==> config.mk <==
export PLATFORM = asap7
export DESIGN_NAME = packet_header_tx_flat
export DESIGN_NICKNAME = d
export VERILOG_FILES = /design/src/rtl/packet_header_tx_pkg.sv /design/src/rtl/packet_header_tx_if.sv /design/src/rtl/packet_header_tx_xor_checksum_acc.sv /design/src/rtl/packet_header_tx.sv /design/src/flat_wrapper.sv
export SDC_FILE = /design/constraint.sdc
export NUM_CORES = 1
export LEC_CHECK = 0
export BUFFER_PORTS_ARGS = -buffer_cell BUFx2_ASAP7_75t_R
export CAP_MARGIN = 20
export CELL_PAD_IN_SITES_DETAIL_PLACEMENT = 2
export CELL_PAD_IN_SITES_GLOBAL_PLACEMENT = 2
export CORE_AREA = 3 3 17.8 18
export CORNER = TC
export CTS_CLUSTER_DIAMETER = 50
export DETAILED_ROUTE_END_ITERATION = 8
export DIE_AREA = 0 0 20.8 21
export GPL_TIMING_DRIVEN = 0
export PLACE_DENSITY_LB_ADDON = 0.05
export SLEW_MARGIN = 20
export SYNTH_ARGS = -nofsm -noshare
export SYNTH_HDL_FRONTEND = slang
export SYNTH_HIERARCHICAL = 1
export SYNTH_MINIMUM_KEEP_SIZE = 0
export SYNTH_SLANG_ARGS = --single-unit
==> constraint.sdc <==
# times in ps, capacitances in fF
create_clock -name clock -period 680 [get_ports clock]
set_clock_uncertainty 10 [all_clocks]
set_input_delay 136 -clock clock [delete_from_list [all_inputs] [get_ports clock]]
set_output_delay 136 -clock clock [all_outputs]
set_load 1 [all_outputs]
==> src/rtl/packet_header_tx_pkg.sv <==
// ============================================================================
// Module   : packet_header_tx_pkg
// Brief    : Shared widths, state encoding and header word indices for the
//            transmit-side packet framer.
// Revision : 1.0 - initial release
// ============================================================================
`default_nettype none

package packet_header_tx_pkg;

   localparam int WORD_WIDTH = 16;
   localparam int LEN_WIDTH  = 8;

   typedef enum logic [2:0] {
      ST_PARK  = 3'd0,
      ST_ARMED = 3'd1,
      ST_HDR   = 3'd2,
      ST_PAY   = 3'd3,
      ST_TRL   = 3'd4,
      ST_FIN   = 3'd5
   } state_t;

   localparam logic [1:0] HDR_DEST = 2'd0;
   localparam logic [1:0] HDR_SRC  = 2'd1;
   localparam logic [1:0] HDR_SEQ  = 2'd2;
   localparam logic [1:0] HDR_LEN  = 2'd3;

endpackage

`default_nettype wire

==> src/rtl/packet_header_tx_if.sv <==
// ============================================================================
// Module   : packet_header_tx_if
// Brief    : Control handshake, payload input and word stream output of the
//            packet framer.
// Revision : 1.0 - initial release
// ============================================================================
`default_nettype none

interface packet_header_tx_if;
   import packet_header_tx_pkg::*;

   logic                  en;
   logic                  start;
   logic [WORD_WIDTH-1:0] MY_NODE_ID;
   logic [WORD_WIDTH-1:0] destinationID;
   logic [LEN_WIDTH-1:0]  payload_len;
   logic [WORD_WIDTH-1:0] payload_data;
   logic                  payload_valid;
   logic                  payload_ready;
   logic [WORD_WIDTH-1:0] tx_data;
   logic                  tx_valid;
   logic                  tx_ready;
   logic                  tx_last;
   logic                  done;
   logic                  err;

   modport master (
      output en, start, MY_NODE_ID, destinationID, payload_len,
             payload_data, payload_valid, tx_ready,
      input  payload_ready, tx_data, tx_valid, tx_last, done, err
   );

   modport slave (
      input  en, start, MY_NODE_ID, destinationID, payload_len,
             payload_data, payload_valid, tx_ready,
      output payload_ready, tx_data, tx_valid, tx_last, done, err
   );

endinterface

`default_nettype wire

==> src/rtl/packet_header_tx_xor_checksum_acc.sv <==
// ============================================================================
// Module   : packet_header_tx_xor_checksum_acc
// Brief    : Running XOR of every word loaded into the output register.
// Revision : 1.0 - initial release
// ============================================================================
`default_nettype none

module packet_header_tx_xor_checksum_acc
   import packet_header_tx_pkg::*;
(
   input  logic                  clock,
   input  logic                  nrst,
   input  logic                  clear_i,
   input  logic                  load_i,
   input  logic [WORD_WIDTH-1:0] word_i,
   output logic [WORD_WIDTH-1:0] acc_o
);

   logic [WORD_WIDTH-1:0] acc_q;
   logic [WORD_WIDTH-1:0] acc_d;

   always_comb begin
      acc_d = acc_q;
      if (clear_i) begin
         acc_d = '0;
      end else if (load_i) begin
         acc_d = acc_q ^ word_i;
      end
   end

   always_ff @(posedge clock or negedge nrst) begin
      if (!nrst) begin
         acc_q <= '0;
      end else begin
         acc_q <= acc_d;
      end
   end

   assign acc_o = acc_q;

endmodule

`default_nettype wire

==> src/rtl/packet_header_tx.sv <==
// ============================================================================
// Module   : packet_header_tx
// Brief    : Transmit framer: header (dest, src, seq, len), payload words and
//            an XOR checksum trailer on a registered valid/ready stream.
// Revision : 1.0 - initial release
// ============================================================================
`default_nettype none

module packet_header_tx
   import packet_header_tx_pkg::*;
(
   input  logic               clock,
   input  logic               nrst,
   packet_header_tx_if.slave  bus
);

   state_t                state_q, state_d;
   logic [WORD_WIDTH-1:0] tx_data_q, tx_data_d;
   logic                  tx_valid_q, tx_valid_d;
   logic                  tx_last_q, tx_last_d;
   logic                  done_q, done_d;
   logic                  err_q, err_d;
   logic [WORD_WIDTH-1:0] seq_q, seq_d;
   logic [LEN_WIDTH-1:0]  cnt_q, cnt_d;
   logic [1:0]            idx_q, idx_d;
   logic [WORD_WIDTH-1:0] dest_q, dest_d;
   logic [WORD_WIDTH-1:0] src_q, src_d;
   logic [LEN_WIDTH-1:0]  len_q, len_d;

   logic                  w_drain;
   logic                  w_payload_ready;
   logic                  w_ck_clear;
   logic                  w_ck_load;
   logic [WORD_WIDTH-1:0] w_ck_acc;
   logic [1:0]            w_next_idx;
   logic [WORD_WIDTH-1:0] w_hdr_word;

   // Output register can take a new word when empty or being consumed now.
   assign w_drain = !tx_valid_q || bus.tx_ready;

   always_comb begin
      w_next_idx = idx_q + 2'd1;
      case (w_next_idx)
         HDR_SRC: w_hdr_word = src_q;
         HDR_SEQ: w_hdr_word = seq_q;
         HDR_LEN: w_hdr_word = {{(WORD_WIDTH-LEN_WIDTH){1'b0}}, len_q};
         default: w_hdr_word = dest_q;
      endcase
   end

   always_comb begin
      state_d         = state_q;
      tx_data_d       = tx_data_q;
      tx_valid_d      = tx_valid_q;
      tx_last_d       = tx_last_q;
      done_d          = done_q;
      err_d           = err_q;
      seq_d           = seq_q;
      cnt_d           = cnt_q;
      idx_d           = idx_q;
      dest_d          = dest_q;
      src_d           = src_q;
      len_d           = len_q;
      w_ck_clear      = 1'b0;
      w_ck_load       = 1'b0;
      w_payload_ready = 1'b0;

      case (state_q)
         ST_PARK: begin
            if (bus.en) begin
               state_d    = ST_ARMED;
               done_d     = 1'b0;
               err_d      = 1'b0;
               w_ck_clear = 1'b1;
            end
         end

         ST_ARMED: begin
            if (bus.start) begin
               dest_d = bus.destinationID;
               src_d  = bus.MY_NODE_ID;
               len_d  = bus.payload_len;
               cnt_d  = bus.payload_len;
               if (bus.destinationID == bus.MY_NODE_ID) begin
                  state_d = ST_FIN;
                  done_d  = 1'b1;
                  err_d   = 1'b1;
               end else begin
                  state_d    = ST_HDR;
                  tx_data_d  = bus.destinationID;
                  tx_valid_d = 1'b1;
                  idx_d      = HDR_DEST;
                  w_ck_load  = 1'b1;
               end
            end
         end

         ST_HDR: begin
            if (tx_valid_q && bus.tx_ready) begin
               if (idx_q == HDR_LEN) begin
                  if (len_q == '0) begin
                     state_d   = ST_TRL;
                     tx_data_d = w_ck_acc;
                     tx_last_d = 1'b1;
                  end else begin
                     state_d    = ST_PAY;
                     tx_valid_d = 1'b0;
                  end
               end else begin
                  idx_d     = w_next_idx;
                  tx_data_d = w_hdr_word;
                  w_ck_load = 1'b1;
               end
            end
         end

         ST_PAY: begin
            if (cnt_q != '0) begin
               w_payload_ready = w_drain;
               if (bus.payload_valid && w_drain) begin
                  tx_data_d  = bus.payload_data;
                  tx_valid_d = 1'b1;
                  cnt_d      = cnt_q - LEN_WIDTH'(1);
                  w_ck_load  = 1'b1;
               end else if (bus.tx_ready) begin
                  tx_valid_d = 1'b0;
               end
            end else if (w_drain) begin
               // Last payload word is already folded into the accumulator.
               state_d    = ST_TRL;
               tx_data_d  = w_ck_acc;
               tx_valid_d = 1'b1;
               tx_last_d  = 1'b1;
            end
         end

         ST_TRL: begin
            if (tx_valid_q && bus.tx_ready) begin
               state_d    = ST_FIN;
               tx_valid_d = 1'b0;
               tx_last_d  = 1'b0;
               done_d     = 1'b1;
            end
         end

         ST_FIN: begin
            if (!err_q) begin
               seq_d = seq_q + WORD_WIDTH'(1);
            end
            state_d = ST_PARK;
         end

         default: begin
            state_d = ST_PARK;
         end
      endcase
   end

   always_ff @(posedge clock or negedge nrst) begin
      if (!nrst) begin
         state_q    <= ST_PARK;
         tx_data_q  <= '0;
         tx_valid_q <= 1'b0;
         tx_last_q  <= 1'b0;
         done_q     <= 1'b0;
         err_q      <= 1'b0;
         seq_q      <= '0;
         cnt_q      <= '0;
         idx_q      <= HDR_DEST;
         dest_q     <= '0;
         src_q      <= '0;
         len_q      <= '0;
      end else begin
         state_q    <= state_d;
         tx_data_q  <= tx_data_d;
         tx_valid_q <= tx_valid_d;
         tx_last_q  <= tx_last_d;
         done_q     <= done_d;
         err_q      <= err_d;
         seq_q      <= seq_d;
         cnt_q      <= cnt_d;
         idx_q      <= idx_d;
         dest_q     <= dest_d;
         src_q      <= src_d;
         len_q      <= len_d;
      end
   end

   packet_header_tx_xor_checksum_acc u_csum (
      .clock   (clock),
      .nrst    (nrst),
      .clear_i (w_ck_clear),
      .load_i  (w_ck_load),
      .word_i  (tx_data_d),
      .acc_o   (w_ck_acc)
   );

   assign bus.tx_data       = tx_data_q;
   assign bus.tx_valid      = tx_valid_q;
   assign bus.tx_last       = tx_last_q;
   assign bus.done          = done_q;
   assign bus.err           = err_q;
   assign bus.payload_ready = w_payload_ready;

endmodule

`default_nettype wire

==> src/flat_wrapper.sv <==
// flat-port wrapper written by rule: the top's interface ports become plain ports
module packet_header_tx_flat import packet_header_tx_pkg::*;
  (clock, nrst, bus_en, bus_start, bus_MY_NODE_ID, bus_destinationID, bus_payload_len, bus_payload_data, bus_payload_valid, bus_tx_ready, bus_payload_ready, bus_tx_data, bus_tx_valid, bus_tx_last, bus_done, bus_err);
  packet_header_tx_if bus_i ();
  input  logic clock;
  input  logic nrst;
  input wire logic [$bits(bus_i.en)-1:0] bus_en;
  input wire logic [$bits(bus_i.start)-1:0] bus_start;
  input wire logic [$bits(bus_i.MY_NODE_ID)-1:0] bus_MY_NODE_ID;
  input wire logic [$bits(bus_i.destinationID)-1:0] bus_destinationID;
  input wire logic [$bits(bus_i.payload_len)-1:0] bus_payload_len;
  input wire logic [$bits(bus_i.payload_data)-1:0] bus_payload_data;
  input wire logic [$bits(bus_i.payload_valid)-1:0] bus_payload_valid;
  input wire logic [$bits(bus_i.tx_ready)-1:0] bus_tx_ready;
  output wire logic [$bits(bus_i.payload_ready)-1:0] bus_payload_ready;
  output wire logic [$bits(bus_i.tx_data)-1:0] bus_tx_data;
  output wire logic [$bits(bus_i.tx_valid)-1:0] bus_tx_valid;
  output wire logic [$bits(bus_i.tx_last)-1:0] bus_tx_last;
  output wire logic [$bits(bus_i.done)-1:0] bus_done;
  output wire logic [$bits(bus_i.err)-1:0] bus_err;
  assign bus_i.en = bus_en;
  assign bus_i.start = bus_start;
  assign bus_i.MY_NODE_ID = bus_MY_NODE_ID;
  assign bus_i.destinationID = bus_destinationID;
  assign bus_i.payload_len = bus_payload_len;
  assign bus_i.payload_data = bus_payload_data;
  assign bus_i.payload_valid = bus_payload_valid;
  assign bus_i.tx_ready = bus_tx_ready;
  assign bus_payload_ready = bus_i.payload_ready;
  assign bus_tx_data = bus_i.tx_data;
  assign bus_tx_valid = bus_i.tx_valid;
  assign bus_tx_last = bus_i.tx_last;
  assign bus_done = bus_i.done;
  assign bus_err = bus_i.err;
  packet_header_tx u_core (.clock(clock), .nrst(nrst), .bus(bus_i));
endmodule
==> flow_summary_export.csv <==
group,metric,value,unit
setup_path,cp-start-kind,"register",
yosys,synthArstFlopShare,100,%
clocking,postCtsHoldBufs,0,
worst_hold_path,hp-start,"u_core/cnt_q[7]",
pwr,vdd_drop_max,0.00138,V
sta,fin_ws,154,ps
placement,pre_cts_slack,153,ps
setup_path,worst_r2r_path_depth,10,
global_route,grt_use_total,8.24,%
route,drc,0,
floorplanning,ioPinCount,83,
setup_path,path_common_cell,"BUFx2",
route,via_per_inst,7.94,
route,vias,7610,
pwr,p_leak,81.9,nW
yosys,ys_warn_count,34,
yosys,yosysMostFrequentCell,"DFFASRHQNx1",
clocking,cts_buffers,9,
yosys,syn_area_per_cell,0.136,sq um
floorplanning,die_w,20.8,microns
sta,setup_tns,0,ps
placement,routabilityCongestion,0.636,
layout,fin_area,106,sq um
yosys,synth_area_leader_cell,"DFFASRHQNx1",
route,routedWlPerCell,3.21,microns
layout,utilization,49.2,%
sta,post-route-period-util,77.4,%
setup_path,crit_type,"register to output pin",
setup_path,reg2reg_to,"u_core/u_csum/acc_o[9]",
setup_path,cp_max_fo,10,
setup_path,regToRegSetupSlack,222,ps
layout,seq_area,33.7,sq um
worst_hold_path,holdPathEnd,"u_core/cnt_q[7]",
sta,clock.fmax,1900,MHz
clocking,cts-root-buf,"BUFx4",
global_route,grt_pass1_wl,4.42,mm
yosys,postSynthCellCount,665,
layout,diodes,0,
sta,slew_headroom,64.5,%
sta,worst_pin_slew,114,ps
floorplanning,rows,54,
floorplanning,core_area,215,sq um
sta,rsz0062_at_grt,"no",
clocking,postCtsSetupBuffers,0,
yosys,synth-seq-cells,89,
setup_path,arrival,380,ps
route,drtPass1Iterations,4,
clocking,cts.clk_slew.worst_paths,32,ps
global_route,grt_pass1_vias,7233,
layout,fin_cells,959,
placement,postPlaceCellArea,104,sq um
clocking,cts_buffer_depth,2,
clocking,cts_tree,"done",
global_route,globalRouteOverflowTotal,0,
placement,dp_cells,943,
yosys,synthDistinctLibCells,37,
yosys,ys_seq_area_share,37.3,%
setup_path,required,534,ps
run_status,status,"completed",
global_route,grt_max_degree,34,
yosys,syn_area,90.5,sq um
sta,holdWs,51.2,ps
floorplanning,die_area,437,sq um
yosys,ys_top_cells_by_area,"DFFASRHQNx1 (37%), AO21x1 (7.8%), OA211x2 (5.2%), XNOR2x2 (4.4%), AND3x1 (4.3%)",
worst_hold_path,hold_class,"register to register",
run,maxCapViolations,0,
floorplanning,die_h,21,microns
layout,nets,908,
sta,finalHoldViolations,0,
pwr,pwr_density_cell,5960,nW/um^2
setup_path,endpoint_kind,"output pin",
clocking,htree_levels,3,
floorplanning,initial_core_util,42.1,%
route,drt_iter0_drc,117,
clocking,clock-sinks,89,
layout,areaGrowthSynthToFinish,16.9,%
sta,period_needed,526,ps
sta,finalSetupViolCount,0,
clocking,cts.repair.resized,0,
route,drt_wl_total,3.08,mm
yosys,yosysTopAreaCellShare,37.3,%
layout,multiInputGateArea,51.0,sq um
route,ant_nets,0,
pwr,power,0.631,mW
sta,maxSlewViolCount,0,
yosys,synth-main-ff-cell,"DFFASRHQNx1",
layout,drive_gt1_share,35.8,%
placement,dp_hpwl,2.40,mm
setup_path,crit_slowest_cell,"NAND2x1",
setup_path,path_cells,"BUFx2, AND4x1, NAND2x1, BUFx2, AND3x1, BUFx2",
clocking,clock_latency,68,ps
setup_path,timing.rr.start,"u_core/cnt_q[0]",
worst_hold_path,min_path_cells,1,
placement,port_buffers,81,
setup_path,cpPeakStageDelay,66,ps
layout,fillerInstances,1526,
yosys,synth_common_cells,"DFFASRHQNx1 (89), AO21x1 (81), INVx1 (61)",
-- cell usage in the layout (no fill, tap or decap), types with 32 or more instances in the layout --
cell	instances
OA21x2	32
AND2x2	36
NOR2x1	32
BUFx2	113
INVx1	61
AO21x1	81
DFFASRHQNx1	89
AND3x1	44
TIEHIx1	89
OA211x2	40
NAND2x1	38
-- worst max-delay path: cells and delay by family, from the launching register on --
family | cells | cell delay, ps
buffers and inverters | 3 | 108
flip-flops | 1 | 60
AND/OR/NAND/NOR | 3 | 137
-- sequential cells by signal, indices dropped and copies added (netlist names) --
register             count
u_core/bus.tx_data      16
u_core/seq_q            16
u_core/src_q            16
u_core/u_csum/acc_o     16
u_core/cnt_q             8
u_core/len_q             8
u_core/state_q           3
u_core/idx_q             2
u_core/bus.done          1
u_core/bus.err           1
u_core/bus.tx_last       1
u_core/bus.tx_valid      1
-- cell type report --
type / instances / share of cell area, %
multi-input cells: 474 / 48.2
flip-flops and latches: 89 / 31.9
repair buffers: 83 / 6.20
tie cells: 89 / 3.68
well taps: 108 / 2.98
plain buffers: 37 / 2.74
inverters: 63 / 2.63
clock buffers: 9 / 0.868
clock inverters: 7 / 0.827
-- kinds of logic after synthesis --
family	Yosys count	synth area share [%]
AO/OA/AOI/OAI	236	30.1
XOR/XNOR	31	5.51
buffers and inverters	100	6.28
flip-flops	89	37.3
other	2	0.0967
AND/OR/NAND/NOR	207	20.7
-- layer usage --
metal / track usage (%) / wire length [microns] / vias up
M1: - / - / 2633
M2: 17.3 / 1130 / 4418
M3: 17.6 / 1540 / 480
M4: 2.42 / 282 / 77
M5: 2.37 / 122 / 2
M6: 0 / 0 / 0
M7: 0 / 0 / -
-- where the power goes --
group / total, mW / internal (mW) / switching (mW)
logic: 0.279 / 0.149 / 0.131
registers: 0.259 / 0.210 / 0.0483
clock network: 0.0931 / 0.0300 / 0.0631
total: 0.631 / 0.389 / 0.242
-- how the worst max path moves through the flow --
stage | from | endpoint | slack, ps | depth (start not counted)
after global routing | u_core/cnt_q[0] | bus_payload_ready | 141 | 6
after CTS | u_core/cnt_q[0] | bus_payload_ready | 156 | 6
after global placement | bus_destinationID[4] | u_core/u_csum/acc_o[4] | 157 | 10
after floorplan | bus_destinationID[8] | u_core/u_csum/acc_o[10] | 228 | 9
after detailed placement | bus_destinationID[4] | u_core/u_csum/acc_o[2] | 153 | 10
final | u_core/cnt_q[0] | bus_payload_ready | 154 | 6
Note: power is estimated with default switching activity, not from simulation.
